$ cat src/rtl/vga_timing_pkg.sv
// Shared 640x480@60 timing constants, coordinate types and decode helpers
// for the VGA scan driver and its scroll accumulator.
package vga_timing_pkg;

   localparam int H_DISPLAY = 640;
   localparam int H_FRONT   = 16;
   localparam int H_SYNC    = 96;
   localparam int H_BACK    = 48;
   localparam int H_TOTAL   = H_DISPLAY + H_FRONT + H_SYNC + H_BACK;

   localparam int V_DISPLAY = 480;
   localparam int V_FRONT   = 10;
   localparam int V_SYNC    = 2;
   localparam int V_BACK    = 33;
   localparam int V_TOTAL   = V_DISPLAY + V_FRONT + V_SYNC + V_BACK;

   localparam int H_SYNC_START = H_DISPLAY + H_FRONT;
   localparam int H_SYNC_END   = H_SYNC_START + H_SYNC - 1;
   localparam int V_SYNC_START = V_DISPLAY + V_FRONT;
   localparam int V_SYNC_END   = V_SYNC_START + V_SYNC - 1;

   localparam int SCROLL_WRAP_DEFAULT = 640;

   localparam int COORD_W = 10;
   localparam int SPEED_W = 3;
   localparam int FRAME_W = 8;

   typedef logic [COORD_W-1:0] coord_t;

   typedef struct packed {
      logic hsync;
      logic vsync;
      logic display_on;
      logic line_tick;
      logic frame_tick;
   } scan_flags_t;

   // Inactive levels: syncs are active low, everything else active high.
   localparam scan_flags_t FLAGS_IDLE = '{hsync: 1'b1, vsync: 1'b1, display_on: 1'b0,
                                          line_tick: 1'b0, frame_tick: 1'b0};

   function automatic logic in_window(input coord_t v, input coord_t lo, input coord_t hi);
      return (v >= lo) && (v <= hi);
   endfunction

endpackage

$ cat src/rtl/scroll_accumulator.sv
// Per-frame modulo accumulator for the double-sine scroll offset:
// x_offset steps by speed whenever en is high and wraps at SCROLL_WRAP.
module scroll_accumulator #(
   parameter int SCROLL_WRAP = vga_timing_pkg::SCROLL_WRAP_DEFAULT
) (
   input  logic       clk,
   input  logic       reset,
   input  logic       en,
   input  logic [2:0] speed,
   output logic [9:0] x_offset
);
   import vga_timing_pkg::*;

   localparam logic [COORD_W:0] WRAP = (COORD_W + 1)'(SCROLL_WRAP);

   // One spare bit so offset + speed cannot overflow before the wrap compare.
   logic [COORD_W:0] sum;

   always_comb begin
      sum = {1'b0, x_offset} + {{(COORD_W + 1 - SPEED_W){1'b0}}, speed};
   end

   // NOTE: state registers use non-blocking assignments so every flop samples
   // pre-edge values; blocking here would make results depend on block order.
   always_ff @(posedge clk) begin
      if (reset) begin
         x_offset <= '0;
      end else if (en) begin
         if (sum >= WRAP) begin
            x_offset <= COORD_W'(sum - WRAP);
         end else begin
            x_offset <= sum[COORD_W-1:0];
         end
      end
   end

   offset_in_range : assert property (@(posedge clk) disable iff (reset)
                                      x_offset < WRAP[COORD_W-1:0]);

endmodule

$ cat src/rtl/vga_scan_driver.sv
// VGA raster source: pixel/line counters, sync and blanking decodes, line and
// frame strobes, a free-running frame counter and the per-frame scroll offset.
module vga_scan_driver #(
   parameter int H_DISPLAY   = vga_timing_pkg::H_DISPLAY,
   parameter int H_FRONT     = vga_timing_pkg::H_FRONT,
   parameter int H_SYNC      = vga_timing_pkg::H_SYNC,
   parameter int H_BACK      = vga_timing_pkg::H_BACK,
   parameter int V_DISPLAY   = vga_timing_pkg::V_DISPLAY,
   parameter int V_FRONT     = vga_timing_pkg::V_FRONT,
   parameter int V_SYNC      = vga_timing_pkg::V_SYNC,
   parameter int V_BACK      = vga_timing_pkg::V_BACK,
   parameter int SCROLL_WRAP = vga_timing_pkg::SCROLL_WRAP_DEFAULT
) (
   input  logic       clk,
   input  logic       reset,
   input  logic       pause,
   input  logic [2:0] speed,
   output logic       hsync,
   output logic       vsync,
   output logic       display_on,
   output logic [9:0] pix_x,
   output logic [9:0] pix_y,
   output logic       line_tick,
   output logic       frame_tick,
   output logic [9:0] x_offset,
   output logic [7:0] frame_count
);
   localparam int H_TOTAL      = H_DISPLAY + H_FRONT + H_SYNC + H_BACK;
   localparam int V_TOTAL      = V_DISPLAY + V_FRONT + V_SYNC + V_BACK;
   localparam int H_SYNC_START = H_DISPLAY + H_FRONT;
   localparam int H_SYNC_END   = H_SYNC_START + H_SYNC - 1;
   localparam int V_SYNC_START = V_DISPLAY + V_FRONT;
   localparam int V_SYNC_END   = V_SYNC_START + V_SYNC - 1;

   import vga_timing_pkg::*;

   localparam coord_t H_LAST    = coord_t'(H_TOTAL - 1);
   localparam coord_t V_LAST    = coord_t'(V_TOTAL - 1);
   localparam coord_t H_VIS     = coord_t'(H_DISPLAY);
   localparam coord_t V_VIS     = coord_t'(V_DISPLAY);
   localparam coord_t H_SYNC_LO = coord_t'(H_SYNC_START);
   localparam coord_t H_SYNC_HI = coord_t'(H_SYNC_END);
   localparam coord_t V_SYNC_LO = coord_t'(V_SYNC_START);
   localparam coord_t V_SYNC_HI = coord_t'(V_SYNC_END);

   coord_t               h_count;
   coord_t               v_count;
   logic [FRAME_W-1:0]   frames;
   scan_flags_t          flags;
   logic                 scroll_en;

   // Line counter advances on the same edge the pixel counter wraps.
   always_ff @(posedge clk) begin
      if (reset) begin
         h_count <= '0;
         v_count <= '0;
      end else if (h_count == H_LAST) begin
         h_count <= '0;
         v_count <= (v_count == V_LAST) ? '0 : v_count + 1'b1;
      end else begin
         h_count <= h_count + 1'b1;
      end
   end

   // NOTE: flags gets its full default before any branch, so no path through
   // this block leaves a bit unassigned and no latch is inferred.
   always_comb begin
      flags = FLAGS_IDLE;
      if (!reset) begin
         flags.hsync      = !in_window(h_count, H_SYNC_LO, H_SYNC_HI);
         flags.vsync      = !in_window(v_count, V_SYNC_LO, V_SYNC_HI);
         flags.display_on = (h_count < H_VIS) && (v_count < V_VIS);
         flags.line_tick  = (h_count == H_LAST);
         flags.frame_tick = (h_count == '0) && (v_count == V_VIS);
      end
   end

   // Frame count ignores pause; only the scroll offset freezes.
   always_ff @(posedge clk) begin
      if (reset) begin
         frames <= '0;
      end else if (flags.frame_tick) begin
         frames <= frames + 1'b1;
      end
   end

   assign scroll_en = flags.frame_tick && !pause;

   scroll_accumulator #(
      .SCROLL_WRAP (SCROLL_WRAP)
   ) u_scroll (
      .clk      (clk),
      .reset    (reset),
      .en       (scroll_en),
      .speed    (speed),
      .x_offset (x_offset)
   );

   assign hsync       = flags.hsync;
   assign vsync       = flags.vsync;
   assign display_on  = flags.display_on;
   assign line_tick   = flags.line_tick;
   assign frame_tick  = flags.frame_tick;
   assign pix_x       = h_count;
   assign pix_y       = v_count;
   assign frame_count = frames;

endmodule

$ cat config.mk
export PLATFORM = ihp-sg13g2
export DESIGN_NAME = vga_scan_driver
export DESIGN_NICKNAME = d
export VERILOG_FILES = /design/src/rtl/vga_timing_pkg.sv /design/src/rtl/scroll_accumulator.sv /design/src/rtl/vga_scan_driver.sv
export SDC_FILE = /design/constraint.sdc
export NUM_CORES = 1
export LEC_CHECK = 0
export BUFFER_PORTS_ARGS = -buffer_cell sg13g2_buf_1
export CORE_MARGIN = 25
export CORE_UTILIZATION = 59
export CTS_CLUSTER_SIZE = 7
export DETAILED_ROUTE_END_ITERATION = 8
export PLACE_DENSITY = 0.87
export RECOVER_POWER = 100
export SLEW_MARGIN = 20
export SYNTH_ARGS = -nofsm -noshare
export SYNTH_HDL_FRONTEND = slang
export SYNTH_SLANG_ARGS = --single-unit
export TNS_END_PERCENT = 100
$ cat constraint.sdc
create_clock -name clk -period 4.06 [get_ports clk]
set_clock_uncertainty 0.1 [all_clocks]
set_input_delay 0.812 -clock clk [delete_from_list [all_inputs] [get_ports clk]]
set_output_delay 0.812 -clock clk [all_outputs]
set_load 0.1 [all_outputs]
; ---- Word level (Yosys, flattened, before mapping)
; Index checks and enable logic that the tools add are counted.
; W data, S select, Z words.
[word_totals]
register_bits = 38
input_bits = 6
out_inout_bits = 43
elab_cells = 32
[classes]
add_sub_neg = 5
magnitude_cmp = 7
n_eq_ne = 3
muxes = 3
n_reduce_logical = 10
[op_table]
columns = operator, count
row1 = $add A10 B1 Y10 const B, 2
row2 = $eq A10 B10 Y1 const B, 2
row3 = $mux W10, 2
row4 = $add A10 B3 Y11, 1
row5 = $ge A11 B10 Y1 const B, 1
row6 = $eq A10 B9 Y1 const B, 1
row7 = $ge A10 B10 Y1 const B, 1
row8 = $ge A10 B9 Y1 const B, 1
row9 = $le A10 B10 Y1 const B, 1
row10 = $le A10 B9 Y1 const B, 1
row11 = $logic_not A10 Y1, 1
row12 = $lt A10 B10 Y1 const B, 1
row13 = $lt A10 B9 Y1 const B, 1
row14 = $sub A10 B10 Y10 const B, 1
row15 = $add A8 B1 Y8 const B, 1
row16 = $logic_and A1 B1 Y1, 5
row17 = $mux W5, 1
row18 = $logic_not A1 Y1, 3
row19 = $reduce_or A2 Y1, 1

; ---- Longest topological paths before layout
; Gate-level depths: netlist of run 1.
[logic_depth]
word_depth = 5
mapped_depth = 7
ltp_nobuf = 6

; ---- Cells and area by module
; A second synthesis of run 1 with hierarchy kept.
[unflattened]
hier_cells = 267
hier_area_um2 = 4185.7
[by_module_without_submodules]
columns = mod, instances, cells_each, area_per_inst_um2, seq_area_each_um2
row1 = vga_scan_driver, 1, 191, 3060.8, 1371.7
row2 = scroll_accumulator, 1, 76, 1124.9, 489.9

; ---- Worst setup path after synthesis of run 1
; No wires, ideal clock.
[synth_timing]
path_type = in2out
from = input reset
to = output display_on
arrival_time_ps = 1846
t_required_ps = 3148
setup_slack_ps = 1302
cell_stages = 3
path_buffers = 0
path_cell_list = nor2_1 > nand2_1 > nor3_1
[synth_between]
elab_chain_cells = 1
[synth_lines]
columns = element, line_no
row1 = "start, declared", vga_scan_driver.sv:15  ; input logic reset,
row2 = $mux W5, vga_scan_driver.sv:69  ; if (!reset) begin
row3 = "end, declared", vga_scan_driver.sv:20  ; output logic display_on,
; Every way passes these cells.

; ---- Final worst setup path of run 1
[layout_timing]
from = input reset
to = output frame_tick
[layout_between]
elab_chain_cells = 1
[layout_lines]
columns = element, line_no
row1 = $mux W5, vga_scan_driver.sv:69
row2 = "end, declared", vga_scan_driver.sv:24  ; output logic frame_tick,
; Every way passes these cells.

==> metrics, run 1 <==
CP Launch Point=reset; Placed Cells=314; reg2reg start=pix_y[7]$_SDFFE_PP0P_; gate count of the mapped netlist=230; Residual DRC=0; Cell Int Power=roughly 0.6 mW; Tap Cells=0; Clock Pin Slew Worst Setup and Hold Paths=0.04 ns; Die W=about 130 µm; Worst path slowest cell=buf_1; crit-path max cell delay=0.36 ns; RSZ-0062 raised after global routing=no; syn avg cell area=between 15 and 20 µm²; Die Area=16800 µm²; Buf/Inv on CP=2; max-fanout violation count=0; Fillers=roughly 290; number of global-route vias before repair=between 1500 and 2000; WS Path Type=in -> out; netlist area before placement=approximately 3700 µm²; yosys warns=1; WL final=between 6 and 7 mm; Iter 0 DRT Violations=roughly 110; Layout area overhead=19.4%; WL per Instance=between 20 and 25 µm; Max Root-Sink Buffers=2; setup TNS=0 ns; routed vias/inst=approximately 5.2; most frequent cell on the critical path=buf_1; Clk Latency, worst-skew pair=0.22 ns; fin. max-slew vios=0; multi-input logic area=~1800 µm²; final net count=~330; gr usage total=5.81%; worst vdd ir=a little over 0.9 mV; post-synthesis mux area share=0%; Worst EP arrival=approximately 1.7 ns; CTS Sinks=38; RePlAce Congestion=between 0.4 and 0.5; PwrDens=160 nW/µm²; initial antenna violation count=0; Worst Tran Pin Value=between 0.4 and 0.5 ns; delay-heaviest family, CP=buffers and inverters; Pre-antenna DRT Iters=4; clock root cell=buf_4; # IOs=just under 50; WP data required=3.15 ns; cts bufs inserted=9; Detail Route Antenna Nets=0; Simple-Gate Fraction of Synth Area=between 30 and 40%; fmax=between 300 and 400 MHz; sequential element share of the synthesized area=about half; gr ovfl total=0; Hold WC Path Type=reg -> reg; Sw Share=between 15 and 20%; post-layout minimum cycle time=roughly 2.6 ns; largest family of logic cells by synthesized area=simple AND/OR/NAND/NOR gates; Combinational Power Share=5.0%; CP Capture Type=primary output; final count of hold timing violations=0; status=completed; Layout Cells excl Fill=around 330; clock power share=between 20% and 30%; H-tree levels=3; P_leak=~110 nW; Compound-Gate Fraction of Synth Area=about 4.4%; largest net degree at the start of global routing=9; fin crit share=around two thirds; Rel. slew slack=82.3%; XOR/XNOR Fraction of Synth Area=between 10% and 20%; switching pwr=between 0.1 and 0.15 mW; IO buf count=48; FF+latch count, synth=38; number of buffers added for setup after CTS=0; via count=between 1500 and 2000; CP Launch Type=input port; Hold Path Origin=u_scroll.x_offset[5]$_SDFFE_PP0P_; ANT cells=0; Die Y=~130 µm; # hold bufs at CTS=0; Storage cell area=between 1500 and 2000 µm²; CTS tree=done; share of cells above drive strength 1=roughly 3.7%; max-cap check violation count=0; row cnt=20; final setup vio count=0; starting density of the core=around 63%; critical-path cell list=buf_1 > nor3_1 > nand3_1 > nor2_1 > buf_1; Crit Path Max Fanout=7; DPL Wire Length=about 5.5 mm; first-pass GRT wire length=about 11 mm; Reg power frac=between 70% and 80%; area of the core=between 5000 and 6000 µm²; PostCTS Resize Cnt=0; number of library cell types mapped by synthesis=27
[worst reg2reg max path, delay by kind of cell (launching register included)]
kind          cells  stage delay (ns)
xor+xnor          1             0.14
flops             1             0.24
simple gates      5             1.12
[routing by layer]
metal / wire length, µm / vias to the layer above / GRT usage [%]
Metal1: - / 965 / -
Metal2: 3980 / 715 / 15.5
Metal3: 2920 / 26 / 8.57
Metal4: 76 / 0 / 0
Metal5: 0 / - / 0
[final timing paths]
check / to / slack (ns) / cells after the start
hold reg to reg: u_scroll.x_offset[5]$_SDFFE_PP0P_ / 0.23 / 2
setup / recovery: frame_tick / 1.43 / 5
hold / removal: u_scroll.x_offset[5]$_SDFFE_PP0P_ / 0.23 / 2
setup reg to reg: frame_count[7]$_SDFFE_PP0P_ / 2.34 / 6
[cells in the mapped netlist]
cell / instances / share of area, %
a21o_1: 1 / 0.34
a21oi_1: 4 / 0.97
a221oi_1: 2 / 0.78
a22oi_1: 2 / 0.58
and2_1: 9 / 2.2
and4_1: 3 / 1.2
and4_2: 2 / 0.87
buf_1: 5 / 0.97
buf_2: 1 / 0.24
dfrbpq_1: 38 / 50
inv_1: 7 / 1.0
nand2_1: 17 / 3.3
nand2b_1: 1 / 0.24
nand3_1: 12 / 2.9
nand4_1: 7 / 2.0
nor2_1: 45 / 8.7
nor2b_1: 4 / 0.97
nor3_1: 13 / 3.1
nor3_2: 4 / 1.7
nor4_1: 7 / 2.0
o21ai_1: 7 / 1.7
or2_1: 3 / 0.73
or3_1: 2 / 0.68
or3_2: 1 / 0.39
tiehi: 1 / 0.19
xnor2_1: 15 / 5.8
xor2_1: 17 / 6.6
[cell usage in the layout, fill, tap and decap left out, drive strengths merged, types with 7 or more instances in the layout]
cell type / synthesis / layout
xor2: 17 / 17
nor3: 17 / 17
dfrbpq: 38 / 38
tiehi: 1 / 38
nand3: 12 / 12
buf: 6 / 62
nand2: 17 / 17
o21ai: 7 / 7
and2: 9 / 9
xnor2: 15 / 15
inv: 7 / 9
nor2: 45 / 45
nor4: 7 / 7
nand4: 7 / 7
[power groups by stage]
stage | logic (mW) | registers (mW) | clock network (mW)
after floorplan | 0.0171 | 0.529 | 0
after global placement | 0.0352 | 0.519 | 0
after detailed placement | 0.0357 | 0.519 | 0
after CTS | 0.0358 | 0.513 | 0.169
after global routing | 0.0397 | 0.513 | 0.182
final | 0.0357 | 0.513 | 0.166
[logic make-up (layout without fill, tap and decap cells)]
logic type / count (synthesis) / count (layout)
other cells: 1 / 38
compound gates: 16 / 16
flops: 38 / 38
simple gates: 130 / 130
buf+inv: 13 / 71
xor+xnor: 32 / 32
[per-stage QoR]
step                      power [mW]  cell area, µm²  util [%]  worst slack, ns  hold WS, ns
after floorplan                0.546            4010         -             1.30        0.469
after global placement         0.554            4350      72.7             1.55        0.219
after detailed placement       0.554            4350      72.7             1.52        0.222
after CTS                      0.717            4490      75.1             1.52        0.235
after global routing           0.735            4470      74.7             1.33        0.254
final                          0.714            4470      74.7             1.43        0.231
[sequential cells by signal, summed over array words and instances (netlist names)]
name,flops
pix_x,10
pix_y,10
frame_count,8
u_scroll.x_offset,10
[layout make-up]
class | instances | area share [%]
sequential | 38 | 41.6
multi-input combinational | 178 | 39.6
tie | 38 | 6.17
timing repair buffer | 53 | 8.60
clock buffer | 9 | 2.92
inverter | 7 | 0.852
clock inverter | 2 | 0.244
No activity file was read; power rests on OpenSTA's default activity.
==> inputs of run 2 (changes only) <==
--- a/config.mk
+++ b/config.mk
@@ -7,10 +7,10 @@
 export LEC_CHECK = 0
 export BUFFER_PORTS_ARGS = -buffer_cell sg13g2_buf_1
 export CORE_MARGIN = 25
-export CORE_UTILIZATION = 59
+export CORE_UTILIZATION = 49
 export CTS_CLUSTER_SIZE = 7
 export DETAILED_ROUTE_END_ITERATION = 8
-export PLACE_DENSITY = 0.87
+export PLACE_DENSITY = 0.77
 export RECOVER_POWER = 100
 export SLEW_MARGIN = 20
 export SYNTH_ARGS = -nofsm -noshare
==> constraint.sdc (replaced) <==
create_clock -name clk -period 2.4 [get_ports clk]
set_clock_uncertainty 0.1 [all_clocks]
set_input_delay 0.48 -clock clk [delete_from_list [all_inputs] [get_ports clk]]
set_output_delay 0.48 -clock clk [all_outputs]
set_load 0.1 [all_outputs]
==> run 2 against run 1 <==
Compared with the run above: flip-flop and latch count unchanged; wire length shrank 1.2%; clock power is 68% higher; via count increased by 2.2%; critical endpoint is now line_tick.
==> metrics, run 2 (same netlist as run 1, synthesis figures left out) <==
setup TNS=0 ns (unchanged); share of cells above drive strength 1=3.69% (unchanged); IO buf count=48 (unchanged); Die Y=137 µm (was 130 µm); first-pass GRT wire length=11.0 mm (was 11.3 mm); P_leak=182 nW (was 109 nW); gr usage total=4.98% (was 5.81%); PostCTS Resize Cnt=0 (unchanged); WS Path Type=reg -> out (was in -> out); max-cap check violation count=0 (unchanged); ANT cells=0 (unchanged); Worst EP arrival=1.44 ns (was 1.72 ns); via count=1743 (was 1706); Crit Path Max Fanout=8 (was 7); Cell Int Power=1.01 mW (was 0.599 mW); fin. max-slew vios=0 (unchanged); max-fanout violation count=0 (unchanged); fmax=between 400 and 500 MHz; WP data required=1.82 ns (was 3.15 ns); Combinational Power Share=5.1% (was 5.0%); number of global-route vias before repair=1806 (was 1801); Metal3 wire length=3.22 mm (was 2.92 mm); CP Capture Type=primary output (unchanged); Tap Cells=0 (unchanged); Die W=137 µm (was 130 µm); WL per Instance=21.2 µm (was 21.4 µm); Rel. slew slack=82.5% (was 82.3%); # hold bufs at CTS=0 (unchanged); initial antenna violation count=0 (unchanged); CTS tree=done (unchanged); number of buffers added for setup after CTS=0 (unchanged); Max Root-Sink Buffers=2 (unchanged); PwrDens=270 nW/µm² (was 160 nW/µm²); starting density of the core=51.8% (was 62.5%); Hold Path Origin=frame_count[7]$_SDFFE_PP0P_ (was u_scroll.x_offset[5]$_SDFFE_PP0P_); Sw Share=16.0% (was 16.1%); Die Area=18900 µm² (was 16800 µm²); clock power share=23.1% (was 23.2%); Metal4 wire length=51 µm (was 76 µm); Worst Tran Pin Value=0.439 ns (was 0.443 ns); cts bufs inserted=9 (unchanged); Iter 0 DRT Violations=97 (was 114); reg2reg start=pix_y[2]$_SDFFE_PP0P_ (was pix_y[7]$_SDFFE_PP0P_); DPL Wire Length=5.60 mm (was 5.49 mm); status=completed (unchanged); commonest non-fill, non-tap cell in the layout=buf_1 (unchanged); Final Core Density=61.9% (was 74.7%); largest net degree at the start of global routing=9 (unchanged); RSZ-0062 raised after global routing=no (unchanged); final setup vio count=0 (unchanged); Fillers=416 (was 286); routed vias/inst=5.36 (was 5.25); switching pwr=0.194 mW (was 0.115 mW); # IOs=49 (unchanged); Clock Pin Slew Worst Setup and Hold Paths=0.04 ns (about the same); fin crit share=84.0%; Hold WC Path Type=reg -> reg (unchanged); final count of hold timing violations=0 (unchanged); WL final=6.89 mm (was 6.97 mm); Residual DRC=0 (unchanged); clock root cell=buf_4 (unchanged); Clk Latency, worst-skew pair=0.22 ns (about the same); area of the core=7220 µm² (was 5990 µm²); row cnt=22 (was 20); most frequent cells in the layout=buf_1 (53), nor2_1 (45), dfrbpq_1 (38), tiehi (38) (unchanged); DRT Metal2 WL=3.62 mm (was 3.98 mm); H-tree levels=3 (unchanged); RePlAce Congestion=0.499 (was 0.482); Layout area overhead=19.4% (unchanged); CP Launch Point=pix_x[0]$_SDFF_PP0_ (was reset); final net count=331 (unchanged); post-layout minimum cycle time=just over 2 ns; gr ovfl total=0 (unchanged); Reg power frac=71.8% (about the same); CTS Sinks=38 (unchanged); worst vdd ir=1.62 mV (was 0.932 mV); Pre-antenna DRT Iters=4 (unchanged); Detail Route Antenna Nets=0 (unchanged); CP Launch Type=flip-flop (was input port)
==> run 2: cell counts in the layout (fill, tap and decap cells not counted) <==
Identical to the previous run, type by type.
==> run 2: power by group through the flow <==
stage	logic (mW)	clock network [mW]	registers (mW)
detailed placement	0.0619	0	0.877
global route	0.0678	0.311	0.866
finish	0.0617	0.279	0.867
floorplan	0.0289	0	0.895
CTS	0.0620	0.288	0.867
global placement	0.0609	0	0.877
==> run 2: final timing paths <==
| check | endpoint | slack, ns | depth (start not counted) |
|---|---|---|---|
| worst max-delay path | line_tick | 0.38 | 4 |
| worst min-delay path | frame_count[7]$_SDFFE_PP0P_ | 0.23 | 2 |
| worst max register to register | frame_count[7]$_SDFFE_PP0P_ | 0.80 | 6 |
| worst min register to register | frame_count[7]$_SDFFE_PP0P_ | 0.23 | 2 |
==> run 2: layout make-up <==
type / count / area [µm²] / share of cell area (%)
sequential: 38 / 1860 / 41.6
multi-input combinational: 178 / 1770 / 39.6
timing repair buffer: 53 / 385 / 8.60
tie: 38 / 276 / 6.17
clock buffer: 9 / 131 / 2.92
inverter: 7 / 38.1 / 0.852
clock inverter: 2 / 10.9 / 0.244
==> run 2: metrics by stage <==
| stage | setup WS (ns) | cells | power (mW) | hold WS (ns) | instance area [µm²] |
|---|---|---|---|---|---|
| after CTS | 0.363 | 325 | 1.22 | 0.239 | 4510 |
| final | 0.384 | 325 | 1.21 | 0.234 | 4470 |
| after detailed placement | 0.599 | 314 | 0.939 | 0.223 | 4370 |
| after global placement | 0.630 | 314 | 0.938 | 0.227 | 4370 |
| after global routing | 0.266 | 325 | 1.24 | 0.262 | 4470 |
| after floorplan | 0.136 | 267 | 0.924 | 0.469 | 4010 |
==> run 2: worst max-delay path, cell delays in order, from the launching register on <==
cell,delay (ns)
dfrbpq_1,0.26
and4_1,0.21
and4_1,0.26
nor2b_1,0.13
buf_1,0.37
==> run 2: routing by layer <==
metal	vias to the layer above	track usage [%]	share of wire (%)
Metal1	959	-	-
Metal5	-	0	0
Metal4	0	0	0.74
Metal3	16	8.41	47
Metal2	768	11.9	53
